--- config.mk ---
export PLATFORM = ihp-sg13g2
export DESIGN_NAME = acq_sequencer
export DESIGN_NICKNAME = d
export VERILOG_FILES = /design/src/rtl/acq_sequencer.sv
export SDC_FILE = /design/constraint.sdc
export NUM_CORES = 1
export LEC_CHECK = 0
export BUFFER_PORTS_ARGS = -buffer_cell sg13g2_buf_4
export CORE_ASPECT_RATIO = 1.5
export CORE_MARGIN = 22
export CORE_UTILIZATION = 64
export CTS_BUF_LIST = sg13g2_buf_8
export CTS_CLUSTER_SIZE = 7
export DETAILED_ROUTE_END_ITERATION = 7
export PLACE_DENSITY = 0.9
export SETUP_SLACK_MARGIN = 0.5
export SYNTH_ARGS = -nofsm -noshare
export SYNTH_HDL_FRONTEND = slang
export SYNTH_SLANG_ARGS = --single-unit
--- constraint.sdc ---
create_clock -name clk -period 4.1 [get_ports clk]
set_input_delay 0.205 -clock clk [delete_from_list [all_inputs] [get_ports clk]]
set_output_delay 0.205 -clock clk [all_outputs]
set_load 0.01 [all_outputs]
--- src/rtl/acq_sequencer.sv ---
// acq_sequencer: AGC load -> settle -> ADC config -> framed capture. The capture watchdog is built only with ACQ_SEQ_TIMEOUT_EN.
// Latency: agc_load 1 cycle after start, adc_ldctrl AGC_SETTLE_CYC later, adc_enable CFG_WAIT_CYC after that.
// Backpressure: none; start is dropped silently while busy, and stop aborts from any active state.
module acq_sequencer #(
  parameter int unsigned CNT_W          = 32,
  parameter int unsigned AGC_SETTLE_CYC = 48000,
  parameter int unsigned CFG_WAIT_CYC   = 100,
  parameter int unsigned TIMEOUT_CYC    = 65536
) (
  input  logic             clk,
  input  logic             arstn,
  input  logic             start,
  input  logic             stop,
  input  logic             continuous,
  input  logic [15:0]      agc_word,
  input  logic [9:0]       ctrl_word,
  input  logic [CNT_W-1:0] nsamples,
  input  logic             sample_valid,
  output logic [15:0]      agc_data,
  output logic             agc_load,
  output logic [9:0]       adc_ctrlword,
  output logic             adc_ldctrl,
  output logic             adc_enable,
  output logic             busy,
  output logic             frame_done,
  output logic             aborted,
  output logic             cmd_err,
  output logic [CNT_W-1:0] sample_cnt
);

  typedef enum logic [2:0] {
    ST_IDLE,
    ST_AGC_LOAD,
    ST_AGC_SETTLE,
    ST_ADC_CFG,
    ST_CFG_WAIT,
    ST_CAPTURE
  } state_t;

  localparam logic [CNT_W-1:0] SETTLE_LAST = CNT_W'(AGC_SETTLE_CYC - 1);
  localparam logic [CNT_W-1:0] CFGW_LAST   = CNT_W'(CFG_WAIT_CYC - 1);

  state_t           state_q;
  logic [15:0]      agc_data_q;
  logic [9:0]       adc_ctrlword_q;
  logic [9:0]       ctrl_q;
  logic [CNT_W-1:0] nsamples_q;
  logic             cont_q;
  logic [CNT_W-1:0] cyc_q;
  logic [CNT_W-1:0] sample_cnt_q;
  logic             agc_load_q;
  logic             adc_ldctrl_q;
  logic             adc_enable_q;
  logic             busy_q;
  logic             frame_done_q;
  logic             aborted_q;
  logic             cmd_err_q;

  logic [CNT_W-1:0] cyc_d;
  logic [CNT_W-1:0] sample_cnt_d;
  logic             settle_done;
  logic             cfg_done;
  logic             frame_last;
  logic             wd_expired;

  assign cyc_d        = cyc_q + CNT_W'(1);
  assign sample_cnt_d = sample_cnt_q + CNT_W'(1);
  // Interval counts start on the pulse cycle itself, so the pulse cycle is count 0.
  assign settle_done  = (cyc_q == SETTLE_LAST);
  assign cfg_done     = (cyc_q == CFGW_LAST);
  assign frame_last   = (sample_cnt_q == (nsamples_q - CNT_W'(1)));

`ifdef ACQ_SEQ_TIMEOUT_EN
  localparam logic [CNT_W-1:0] WD_LAST = CNT_W'(TIMEOUT_CYC - 1);

  logic [CNT_W-1:0] wd_q;

  always_ff @(posedge clk or negedge arstn) begin
    if (!arstn) begin
      wd_q <= '0;
    end else if (state_q != ST_CAPTURE || sample_valid) begin
      wd_q <= '0;
    end else begin
      wd_q <= wd_q + CNT_W'(1);
    end
  end

  assign wd_expired = (state_q == ST_CAPTURE) && !sample_valid && (wd_q == WD_LAST);
`else
  logic unused_timeout;
  assign unused_timeout = (TIMEOUT_CYC == 0);
  assign wd_expired     = 1'b0;
`endif

  always_ff @(posedge clk or negedge arstn) begin
    if (!arstn) begin
      state_q        <= ST_IDLE;
      agc_data_q     <= 16'h2AAA;
      adc_ctrlword_q <= 10'b0000100100;
      ctrl_q         <= 10'b0000100100;
      nsamples_q     <= '0;
      cont_q         <= 1'b0;
      cyc_q          <= '0;
      sample_cnt_q   <= '0;
      agc_load_q     <= 1'b0;
      adc_ldctrl_q   <= 1'b0;
      adc_enable_q   <= 1'b0;
      busy_q         <= 1'b0;
      frame_done_q   <= 1'b0;
      aborted_q      <= 1'b0;
      cmd_err_q      <= 1'b0;
    end else begin
      agc_load_q   <= 1'b0;
      adc_ldctrl_q <= 1'b0;
      frame_done_q <= 1'b0;
      aborted_q    <= 1'b0;
      cmd_err_q    <= 1'b0;
      if (state_q != ST_IDLE && stop) begin
        // Abort outranks a frame completing on the same cycle; sample_cnt keeps its value.
        state_q      <= ST_IDLE;
        adc_enable_q <= 1'b0;
        busy_q       <= 1'b0;
        aborted_q    <= 1'b1;
      end else begin
        case (state_q)
          ST_IDLE: begin
            if (start && !stop) begin
              if (nsamples != '0) begin
                nsamples_q   <= nsamples;
                cont_q       <= continuous;
                ctrl_q       <= ctrl_word;
                agc_data_q   <= agc_word;
                agc_load_q   <= 1'b1;
                busy_q       <= 1'b1;
                cyc_q        <= '0;
                sample_cnt_q <= '0;
                state_q      <= ST_AGC_LOAD;
              end else begin
                cmd_err_q <= 1'b1;
              end
            end
          end
          ST_AGC_LOAD, ST_AGC_SETTLE: begin
            if (settle_done) begin
              adc_ctrlword_q <= ctrl_q;
              adc_ldctrl_q   <= 1'b1;
              cyc_q          <= '0;
              state_q        <= ST_ADC_CFG;
            end else begin
              cyc_q   <= cyc_d;
              state_q <= ST_AGC_SETTLE;
            end
          end
          ST_ADC_CFG, ST_CFG_WAIT: begin
            if (cfg_done) begin
              adc_enable_q <= 1'b1;
              sample_cnt_q <= '0;
              state_q      <= ST_CAPTURE;
            end else begin
              cyc_q   <= cyc_d;
              state_q <= ST_CFG_WAIT;
            end
          end
          ST_CAPTURE: begin
            if (wd_expired) begin
              cmd_err_q    <= 1'b1;
              adc_enable_q <= 1'b0;
              busy_q       <= 1'b0;
              state_q      <= ST_IDLE;
            end else if (sample_valid) begin
              if (frame_last) begin
                sample_cnt_q <= '0;
                frame_done_q <= 1'b1;
                if (!cont_q) begin
                  adc_enable_q <= 1'b0;
                  busy_q       <= 1'b0;
                  state_q      <= ST_IDLE;
                end
              end else begin
                sample_cnt_q <= sample_cnt_d;
              end
            end
          end
          default: begin
            state_q <= ST_IDLE;
          end
        endcase
      end
    end
  end

  assign agc_data     = agc_data_q;
  assign agc_load     = agc_load_q;
  assign adc_ctrlword = adc_ctrlword_q;
  assign adc_ldctrl   = adc_ldctrl_q;
  assign adc_enable   = adc_enable_q;
  assign busy         = busy_q;
  assign frame_done   = frame_done_q;
  assign aborted      = aborted_q;
  assign cmd_err      = cmd_err_q;
  assign sample_cnt   = sample_cnt_q;

endmodule

==> summary.txt, run 1 <==
Finish
  • Synth-to-Final Area Change: 16.81%
  • Multi-input logic area: 6777 um2
  • Ratio of cells with drive above 1 in the final layout: 0.1856
  • Filler instances: just over 900
  • Register area: approximately 7000 um2
  • Ant diodes: 0
  • Nets: about 1100
  • Post-layout util: 0.7575

CTS
  • CTS clk-pin slew, worst paths: ~0.030 ns
  • Total setup buffers inserted after CTS: 0
  • Hold_buf cts: 0
  • Worst skew pair latency: ~0.30 ns
  • CTS Root Cell: buf_8
  • Max clock buf depth: 3
  • CTS Sinks: between 100 and 150
  • CTS Buf Count: ~50
  • TritonCTS clock tree: done
  • H-tree depth: 5
  • # resized after CTS: 0

Logic synthesis
  • Synth cell count leaders: dfrbpq_1 (143), nor2_1 (68), o21ai_1 (66)
  • Netlist Area Pre-Place: 14990 um2
  • #FFs+latches synth: ~140
  • Seq/Total Area, Yosys: 0.4674
  • Most common cell in the synthesized netlist: dfrbpq_1
  • Main synth FF type: dfrbpq_1
  • Cell count after synthesis: roughly 860
  • Synth Warn #: 1
  • Synth unique cells: 36
  • Largest area contributor in the netlist: dfrbpq_1
  • Synth area leaders: dfrbpq_1 (47%), mux2_1 (7.5%), o21ai_1 (4.0%), xnor2_1 (3.8%), nor2_1 (3.3%)
  • Synth Area per Inst: roughly 17 um2
  • Syn nets: between 900 and 1000
  • Area share of the largest cell type after synthesis: 0.4674

Floorplanning
  • Initial Util: 0.6484
  • Die area: around 40000 um2
  • I/O pin total: roughly 130
  • Die X: about 170 um
  • Die extent in y: between 200 and 250 um
  • Core area: 23120 um2
  • Tap cells: 0
  • FP Rows: between 40 and 50

Global routing
  • Metal3 Track Usage GR: 0.1371
  • Tot GR Track Use: 0.1086
  • GRT overflow: 0
  • GR Util Metal4: 0.002048
  • Metal2 Usage GRT: 0.3158
  • GRT Max-Usage Layer: Metal2
  • Initial antenna violation count: 0
  • Largest net degree at the start of global routing: 17
  • First-pass GRT wire length: 48.29 mm
  • Vias in the first global route: about 6700

Min path
  • Worst min path class: in -> reg

Worst setup path
  • Critical path's largest stage delay: ~0.4 ns
  • CP Buf/Inv Count: 2
  • Top delay family on crit path: simple AND/OR/NAND/NOR gates
  • Worst Setup End Kind: register
  • CP arrival: about 2.8 ns
  • CP required: around 4.3 ns
  • Crit Path Category: reg -> reg
  • CP max FO: 8
  • Slowest CP cell: nand3_1
  • Worst setup SP type: register
  • Reg2Reg Setup Slack: ~1.5 ns
  • Crit-path cells: nor4_2 -> nand3_1 -> nor4_1 -> mux2_1 -> nor4_1 -> nand4_1 -> o21ai_1 -> buf_1 -> buf_1 -> nor2_1

STA
  • Final Max Slew Viols: 0
  • Slew of the pin with the lowest slew margin: 0.4756 ns
  • Slew margin rel.: 0.8103
  • Skew final: 0.009661 ns
  • Max-fanout violation count: 1
  • Setup-failing EPs final: 0
  • Final Critical Period: 2.600 ns
  • Max frequency: 384.7 MHz
  • Fin crit share: 0.6341
  • Setup tns final: 0 ns
  • RSZ-0062 raised after global routing: false
  • Final hold violations: 0
  • Min Hold Slack: about 0.054 ns

Route
  • Routed via count: between 7000 and 8000
  • DRT iter0 DRCs: between 600 and 700
  • Metal2 WL: 17.65 mm
  • Pre-Repair DR Iteration Count: 5
  • Detailed-route wire length: 31.85 mm
  • Metal3 WL post-DR: 11.68 mm
  • Average wire per standard cell: ~30 um
  • # DRC: 0
  • Routed Antenna Nets: 0
  • Routed length on Metal4: ~2.5 mm
  • Via density: around 6.9

Flow run
  • Max_cap viols: 0

Outcome
  • Failing checks: fanout limit
  • Status: finished, violations left

Placement
  • Gpl congestion: between 0.5 and 0.6
  • Port buffer count: between 100 and 150
  • HPWL after DPL: around 24 mm

Pwr
  • Max VDD drop: roughly 4.2 mV
  • P per Cell Area: 281.1 nW/um2
  • Leak: just under 500 nW
## area by class of cell
type                            count  share of cell area
Sequential cell                   143              0.4001
Clock buffer                       49             0.06601
Clock inverter                     15            0.004663
Timing Repair Buffer              190              0.1318
Multi-Input combinational cell    610              0.3870
Inverter                           33             0.01036
## routing by layer
layer,vias up,share of wire
Metal3,384,0.37
Metal1,3492,-
Metal5,-,0.0015
Metal2,3334,0.55
Metal4,6,0.078
## state kept, by name, summed over array words and instances (netlist names)
signal and cells:
aborted 1, state_q 3, frame_done 1, adc_ctrlword 10
adc_ldctrl 1, sample_cnt 32, cmd_err 1, agc_data 16
nsamples_q 32, ctrl_q 10, adc_enable 1, cont_q 1
agc_load 1, busy 1, cyc_q 32
## kinds of logic (layout without fill, tap and decap cells)
| family | after synthesis | after routing | synth area share |
|---|---|---|---|
| AND/OR/NAND/NOR | 373 | 373 | 0.2410 |
| flip-flops | 143 | 143 | 0.4674 |
| AO/OA/AOI/OAI | 113 | 113 | 0.07600 |
| buffers and inverters | 110 | 287 | 0.08050 |
| XOR/XNOR | 62 | 62 | 0.06004 |
| multiplexers | 62 | 62 | 0.07505 |
## final timing paths
kind | to | cells past startpoint | start
worst min register to register | agc_data[3] | 2 | agc_data[3]
min in group asynchronous | adc_ctrlword[3] | 1 | arstn
worst max-delay path | sample_cnt[14] | 10 | nsamples_q[0]
worst max register to register | sample_cnt[14] | 10 | nsamples_q[0]
worst min-delay path | agc_data[11] | 2 | agc_word[11]
max in group asynchronous | cyc_q[18] | 6 | arstn
## power breakdown
group	switching [mW]	internal [mW]
Sequential	0.206	2.34
Clock	0.459	0.884
Combinational	0.524	0.511
## through the flow
step | power, mW | instance area [um2] | worst slack (ns) | std cells
4_1_cts | 4.918 | 17510 | 1.559 | 1040
5_1_grt | 5.103 | 17510 | 1.257 | 1040
2_1_floorplan | 3.214 | 14990 | 2.190 | 863
6_report | 4.922 | 17510 | 1.500 | 1040
3_3_place_gp | 3.529 | 16270 | 1.664 | 976
3_5_place_dp | 3.563 | 16270 | 1.575 | 976
## cells in the final DEF, fill, tap and decap left out, types with 39 or more instances in the layout
cell,n
buf_4,128
mux2_1,62
nand2_1,59
inv_1,47
dfrbpq_1,143
xnor2_1,39
o21ai_1,66
buf_1,62
buf_8,49
nor2_1,68
Note: power is estimated with default switching activity, not from simulation.
==> inputs of run 2 (changes only) <==
CORE_UTILIZATION = 59   (was 64)
PLACE_DENSITY = 0.84   (was 0.9)
clock period = 2.55 ns   (was 4.1 ns; I/O delays follow)
==> summary.txt, run 2 (synthesized netlist as in run 1, its figures left out) <==
Outcome
  • Status: finished, violations left
  • Failing checks: fanout limit

Min path
  • Worst min path class: in -> reg
  • Hold path cells: 3 (+1)

STA
  • Final Max Slew Viols: 0 (unchanged)
  • Skew final: 0.005559 ns (-0.004102 ns)
  • Max frequency: 495.3 MHz (+29%)
  • RSZ-0062 raised after global routing: true
  • Worst setup margin: 0.5309 ns (-0.9694 ns)
  • Setup-failing EPs final: 0 (unchanged)
  • Max-fanout violation count: 1 (unchanged)
  • Final hold violations: 0 (unchanged)
  • Slew of the pin with the lowest slew margin: 0.4829 ns (+0.007311 ns)
  • Slew margin rel.: 0.8074 (-0.002916)
  • Setup tns final: 0 ns (unchanged)
  • Min Hold Slack: 0.01260 ns (-0.04165 ns)
  • Final Critical Period: 2.019 ns (-0.5806 ns)
  • Fin crit share: 0.7918 (+0.1577)

Worst setup path
  • Crit Path Category: reg -> reg
  • CP max FO: 8 (unchanged)
  • Cell count of the worst reg-to-reg path: 10 (unchanged)
  • Worst Setup End Kind: register
  • Worst setup SP type: register
  • CP required: 2.72 ns (-1.56 ns)
  • CP arrival: 2.19 ns (-0.59 ns)

CTS
  • H-tree depth: 5 (unchanged)
  • CTS clk-pin slew, worst paths: 0.03 ns (about the same)
  • Worst skew pair latency: 0.30 ns (about the same)
  • CTS Buf Count: 49 (unchanged)
  • CTS Sinks: 143 (unchanged)
  • TritonCTS clock tree: done
  • Max clock buf depth: 3 (unchanged)
  • CTS Root Cell: buf_8

Finish
  • Synth-to-Final Area Change: 22.73%
  • Filler instances: 1053 (+13%)
  • Post-Layout Cell Count: 1103 (+6.1%)
  • Ratio of cells with drive above 1 in the final layout: 0.2140 (+0.02838)
  • Final Cell Area: 18400 um2 (+5.1%)
  • Most frequent cells in the layout: dfrbpq_1 (139), buf_4 (133), buf_1 (79)
  • Ant diodes: 0 (unchanged)
  • Commonest non-fill, non-tap cell in the layout: dfrbpq_1
  • Nets: 1154 (+5.8%)
  • Post-layout util: 0.7363 (-0.02115)

Pwr
  • P_int: 6.107 mW (+64%)
  • Register share of total power: 0.507 (-0.010)
  • Power Total: 8.074 mW (+64%)
  • Max VDD drop: 6.507 mV (+54%)
  • Leak: 561.4 nW (+15%)
  • P per Cell Area: 438.9 nW/um2 (+56%)
  • Clock power frac: 0.266 (-0.007)
  • P_sw: 1.966 mW (+65%)
  • Sw Ratio: 0.2436 (+0.001914)
  • Comb power frac: 0.227 (+0.017)

Route
  • Metal2 WL: 18.88 mm (+7.0%)
  • Via density: 6.799 (-2.0%)
  • Average wire per standard cell: 30.64 um (about the same)
  • Routed via count: 7499 (+3.9%)
  • DRT iter0 DRCs: 547 (-16%)
  • Detailed-route wire length: 33.80 mm (+6.1%)
  • Pre-Repair DR Iteration Count: 5 (unchanged)
  • Routed Antenna Nets: 0 (unchanged)
  • Metal3 WL post-DR: 11.59 mm (-0.75%)
  • Routed length on Metal4: 3.311 mm (+34%)
  • # DRC: 0 (unchanged)

Floorplanning
  • Die X: 174.1 um (+3.1%)
  • Die area: 41660 um2 (+6.5%)
  • Core area: 24980 um2 (+8.1%)
  • FP Rows: 51 (+4.1%)
  • Initial Util: 0.5999 (-0.04850)
  • I/O pin total: 129 (unchanged)
  • Tap cells: 0 (unchanged)
  • Die extent in y: 239.2 um (+3.4%)

Placement
  • HPWL after DPL: 25.20 mm (+3.0%)
  • Dpl cells: 985 (+0.92%)
  • Port buffer count: 128 (unchanged)
  • Gpl congestion: 0.5604 (-2.8%)
  • Post-DP Area: 16350 um2 (+0.50%)
  • Place WS: 0.2825 ns (-1.292 ns)

Global routing
  • Largest net degree at the start of global routing: 17 (unchanged)
  • Initial antenna violation count: 0 (unchanged)
  • GRT overflow: 0 (unchanged)
  • First-pass GRT wire length: 50.00 mm (+3.5%)
  • Tot GR Track Use: 0.1057 (-0.002864)
  • Vias in the first global route: 6933 (+3.1%)

Flow run
  • Max_cap viols: 0 (unchanged)
## run 2: changes by cell type in the layout (fill, tap and decap cells not counted), moves of 4 or more
cell           previous run  this run
nor2_2                    0         4
buf_2                     0        15
buf_4                   128       133
nor4_1                   32        27
dlygate4sd3_1             0        23
nor2_1                   68        64
buf_1                    62        79
dfrbpq_2                  0         4
nor4_2                    6        11
dfrbpq_1                143       139
## run 2: power by group through the flow
stage | logic [mW] | registers, mW | clock network (mW)
after floorplan | 1.19 | 3.98 | 0
after global placement | 1.62 | 4.08 | 0
after detailed placement | 1.66 | 4.10 | 0
after CTS | 1.71 | 4.08 | 2.15
after global routing | 1.99 | 4.14 | 2.27
final | 1.84 | 4.09 | 2.15
## run 2: path summary, 6_finish.rpt
path | slack [ns] | startpoint | end
max | 0.53 | nsamples_q[7] | sample_cnt[18]
min | 0.01 | nsamples[23] | nsamples_q[23]
max reg2reg | 0.53 | nsamples_q[7] | sample_cnt[18]
min reg2reg | 0.27 | ctrl_q[5] | adc_ctrlword[5]
max in group asynchronous | 1.72 | arstn | nsamples_q[13]
min in group asynchronous | 0.06 | arstn | agc_data[1]
## run 2: area by class of cell
type	count	area (um2)	share of cell area
flip-flops and latches	143	7013	0.3812
multi-input cells	610	6877	0.3738
repair buffers	253	3086	0.1678
clock buffers	49	1156	0.06283
inverters	33	183.3	0.009962
clock inverters	15	81.65	0.004438
## run 2: repair_timing
action                                  in CTS  in global routing
setup buffers                               12                 19
hold buffers                                12                 11
endpoints found under the hold margin       12                 11
endpoints found under the setup margin      50                 82
pin swaps                                    7                 20
resized for setup                            7                 31
## run 2: critical path, cell delays in order (launching register included)
cell and delay, ns:
dfrbpq_1 0.25, nor3_2 0.20, nand2_2 0.19, nor4_1 0.30
mux2_1 0.22, a221oi_1 0.09, buf_2 0.14, nand2_2 0.13
buf_2 0.16, a22oi_1 0.11, nand3_1 0.10
## run 2: routing by layer
| metal | global-route usage | up-vias | part of all wire |
|---|---|---|---|
| Metal2 | 0.3067 | 3479 | 0.56 |
| Metal4 | 0.01712 | 8 | 0.098 |
| Metal3 | 0.1239 | 400 | 0.34 |
| Metal5 | 0 | - | 0.00038 |
| Metal1 | - | 3612 | - |
==> inputs of run 3 (changes only) <==
CORE_UTILIZATION = 53   (was 59)
PLACE_DENSITY = 0.79   (was 0.84)
clock period = 1.62 ns   (was 2.55 ns; I/O delays follow)
==> summary.txt, run 3 (synthesized netlist as in run 1, its figures left out) <==
Outcome
  • Status: finished, violations left
  • Failing checks: fanout limit, setup timing

Finish
  • Register area: 7031 um2 (+0.26%)
  • Filler instances: 902 (-14%)
  • Final Cell Area: 22250 um2 (+21%)
  • Post-layout util: 0.7968 (+0.06044)
  • Ratio of cells with drive above 1 in the final layout: 0.2749 (+0.06089)
  • Ant diodes: 0 (unchanged)
  • Multi-input logic area: 7216 um2 (+4.9%)
  • Nets: 1419 (+23%)
  • Synth-to-Final Area Change: 48.43%
  • Post-Layout Cell Count: 1368 (+24%)
  • Commonest non-fill, non-tap cell in the layout: buf_1
  • Most frequent cells in the layout: buf_1 (248), buf_4 (135), dfrbpq_1 (129)

STA
  • Fin crit share: 1.366 (+0.5740)
  • Slew margin rel.: 0.8684 (+0.06095)
  • Setup tns final: -22.83 ns (-22.83 ns)
  • Final Max Slew Viols: 0 (unchanged)
  • Slew of the pin with the lowest slew margin: 0.3300 ns (-0.1528 ns)
  • Max frequency: 451.9 MHz (-8.7%)
  • Worst setup margin: -0.5926 ns (-1.124 ns)
  • Final hold violations: 0 (unchanged)
  • Skew final: 0.01120 ns (+0.005637 ns)
  • Setup-failing EPs final: 69 (+69)
  • Max-fanout violation count: 1 (unchanged)
  • Final Critical Period: 2.213 ns (+0.1935 ns)
  • Min Hold Slack: 0.05028 ns (+0.03768 ns)
  • RSZ-0062 raised after global routing: true

Route
  • Pre-Repair DR Iteration Count: 5 (unchanged)
  • DRT iter0 DRCs: 1055 (+93%)
  • Routed Antenna Nets: 0 (unchanged)
  • Detailed-route wire length: 49.18 mm (+46%)
  • # DRC: 0 (unchanged)
  • Via density: 7.091 (+4.3%)
  • Routed via count: 9700 (+29%)
  • Average wire per standard cell: 35.95 um (+17%)

Pwr
  • Max VDD drop: 16.77 mV (+160%)
  • Comb power frac: 0.328 (+0.101)
  • P_int: 10.63 mW (+74%)
  • Sw Ratio: 0.2768 (+0.03327)
  • P per Cell Area: 660.5 nW/um2 (+51%)
  • Power Total: 14.70 mW (+82%)
  • Register share of total power: 0.430 (-0.077)
  • P_sw: 4.068 mW (+110%)
  • Clock power frac: 0.242 (-0.024)
  • Leak: 611.3 nW (+8.9%)

Worst setup path
  • CP max FO: 5 (-3)
  • CP required: 1.77 ns (-0.95 ns)
  • Crit Path Category: reg -> reg
  • Worst setup SP type: register
  • Worst Setup End Kind: register
  • CP arrival: 2.36 ns (+0.17 ns)

Floorplanning
  • I/O pin total: 129 (unchanged)
  • Tap cells: 0 (unchanged)
  • Die area: 45320 um2 (+8.8%)
  • Core area: 27920 um2 (+12%)
  • Die extent in y: 250.0 um (+4.5%)
  • Die X: 181.3 um (+4.1%)
  • FP Rows: 54 (+5.9%)
  • Initial Util: 0.5368 (-0.06315)

Global routing
  • Initial antenna violation count: 0 (unchanged)
  • GRT Max-Usage Layer: Metal2
  • GRT overflow: 0 (unchanged)
  • Metal3 Track Usage GR: 0.1425 (+0.01864)
  • GR Util Metal4: 0.02184 (+0.004717)
  • Largest net degree at the start of global routing: 17 (unchanged)
  • Vias in the first global route: 8414 (+21%)
  • Metal2 Usage GRT: 0.3524 (+0.04567)
  • First-pass GRT wire length: 62.09 mm (+24%)
  • Tot GR Track Use: 0.1216 (+0.01589)

CTS
  • TritonCTS clock tree: done
  • CTS Buf Count: 49 (unchanged)
  • Worst skew pair latency: 0.31 ns (about the same)
  • CTS clk-pin slew, worst paths: 0.03 ns (about the same)
  • Max clock buf depth: 3 (unchanged)
  • CTS Sinks: 143 (unchanged)
  • H-tree depth: 5 (unchanged)
  • CTS Root Cell: buf_8

Flow run
  • Max_cap viols: 0 (unchanged)

Min path
  • Worst min path class: in -> reg

Placement
  • Gpl congestion: 0.5454 (-2.7%)
  • HPWL after DPL: 27.40 mm (+8.7%)
  • Port buffer count: 128 (unchanged)
  • Dpl cells: 1178 (+20%)
  • Place WS: -0.2578 ns (-0.5403 ns)
  • Post-DP Area: 18250 um2 (+12%)
run 3: cell type report:
class                      instances  area share
multi-input combinational        610      0.3243
sequential                       143      0.3160
timing repair buffer             518      0.2945
clock buffer                      49     0.05195
inverter                          33    0.009542
clock inverter                    15    0.003670
run 3: what timing repair did:
item                                    4_1_cts  5_1_grt
pin swaps                                    56       34
hold buffers                                 49        1
gates resized for setup                     103       58
endpoints found under the setup margin      140      140
setup buffers                                39       37
hold endpoints to repair                     49        1
run 3: critical path: stages (launching register included):
cell      delay (ns)
dfrbpq_1        0.22
nor4_2          0.17
nand3_1         0.20
buf_2           0.14
nor4_2          0.15
mux2_1          0.22
nor4_2          0.19
nand4_1         0.24
buf_4           0.16
buf_1           0.08
nor3_2          0.14
a221oi_1        0.14
run 3: path summary, 6_finish.rpt:
kind	from	to	slack [ns]	cells past startpoint
setup reg to reg	nsamples_q[2]	busy	-0.59	11
max in group asynchronous	arstn	nsamples_q[17]	1.00	3
hold / removal	nsamples[25]	nsamples_q[25]	0.05	3
setup / recovery	nsamples_q[2]	busy	-0.59	11
min in group asynchronous	arstn	cyc_q[20]	0.22	2
hold reg to reg	agc_data[7]	agc_data[7]	0.28	2
run 3: power by group through the flow:
stage / registers (mW) / clock network, mW / logic, mW
after floorplan: 6.28 / 0 / 2.11
after global placement: 6.23 / 0 / 3.30
after detailed placement: 6.26 / 0 / 3.41
after CTS: 6.23 / 3.43 / 4.01
after global routing: 6.37 / 3.68 / 5.04
final: 6.32 / 3.55 / 4.83
run 3: per-layer routing:
metal | share of wire | routed length, um
Metal2 | 0.49 | 24050
Metal3 | 0.34 | 16570
Metal4 | 0.17 | 8461
Metal5 | 0.0021 | 101
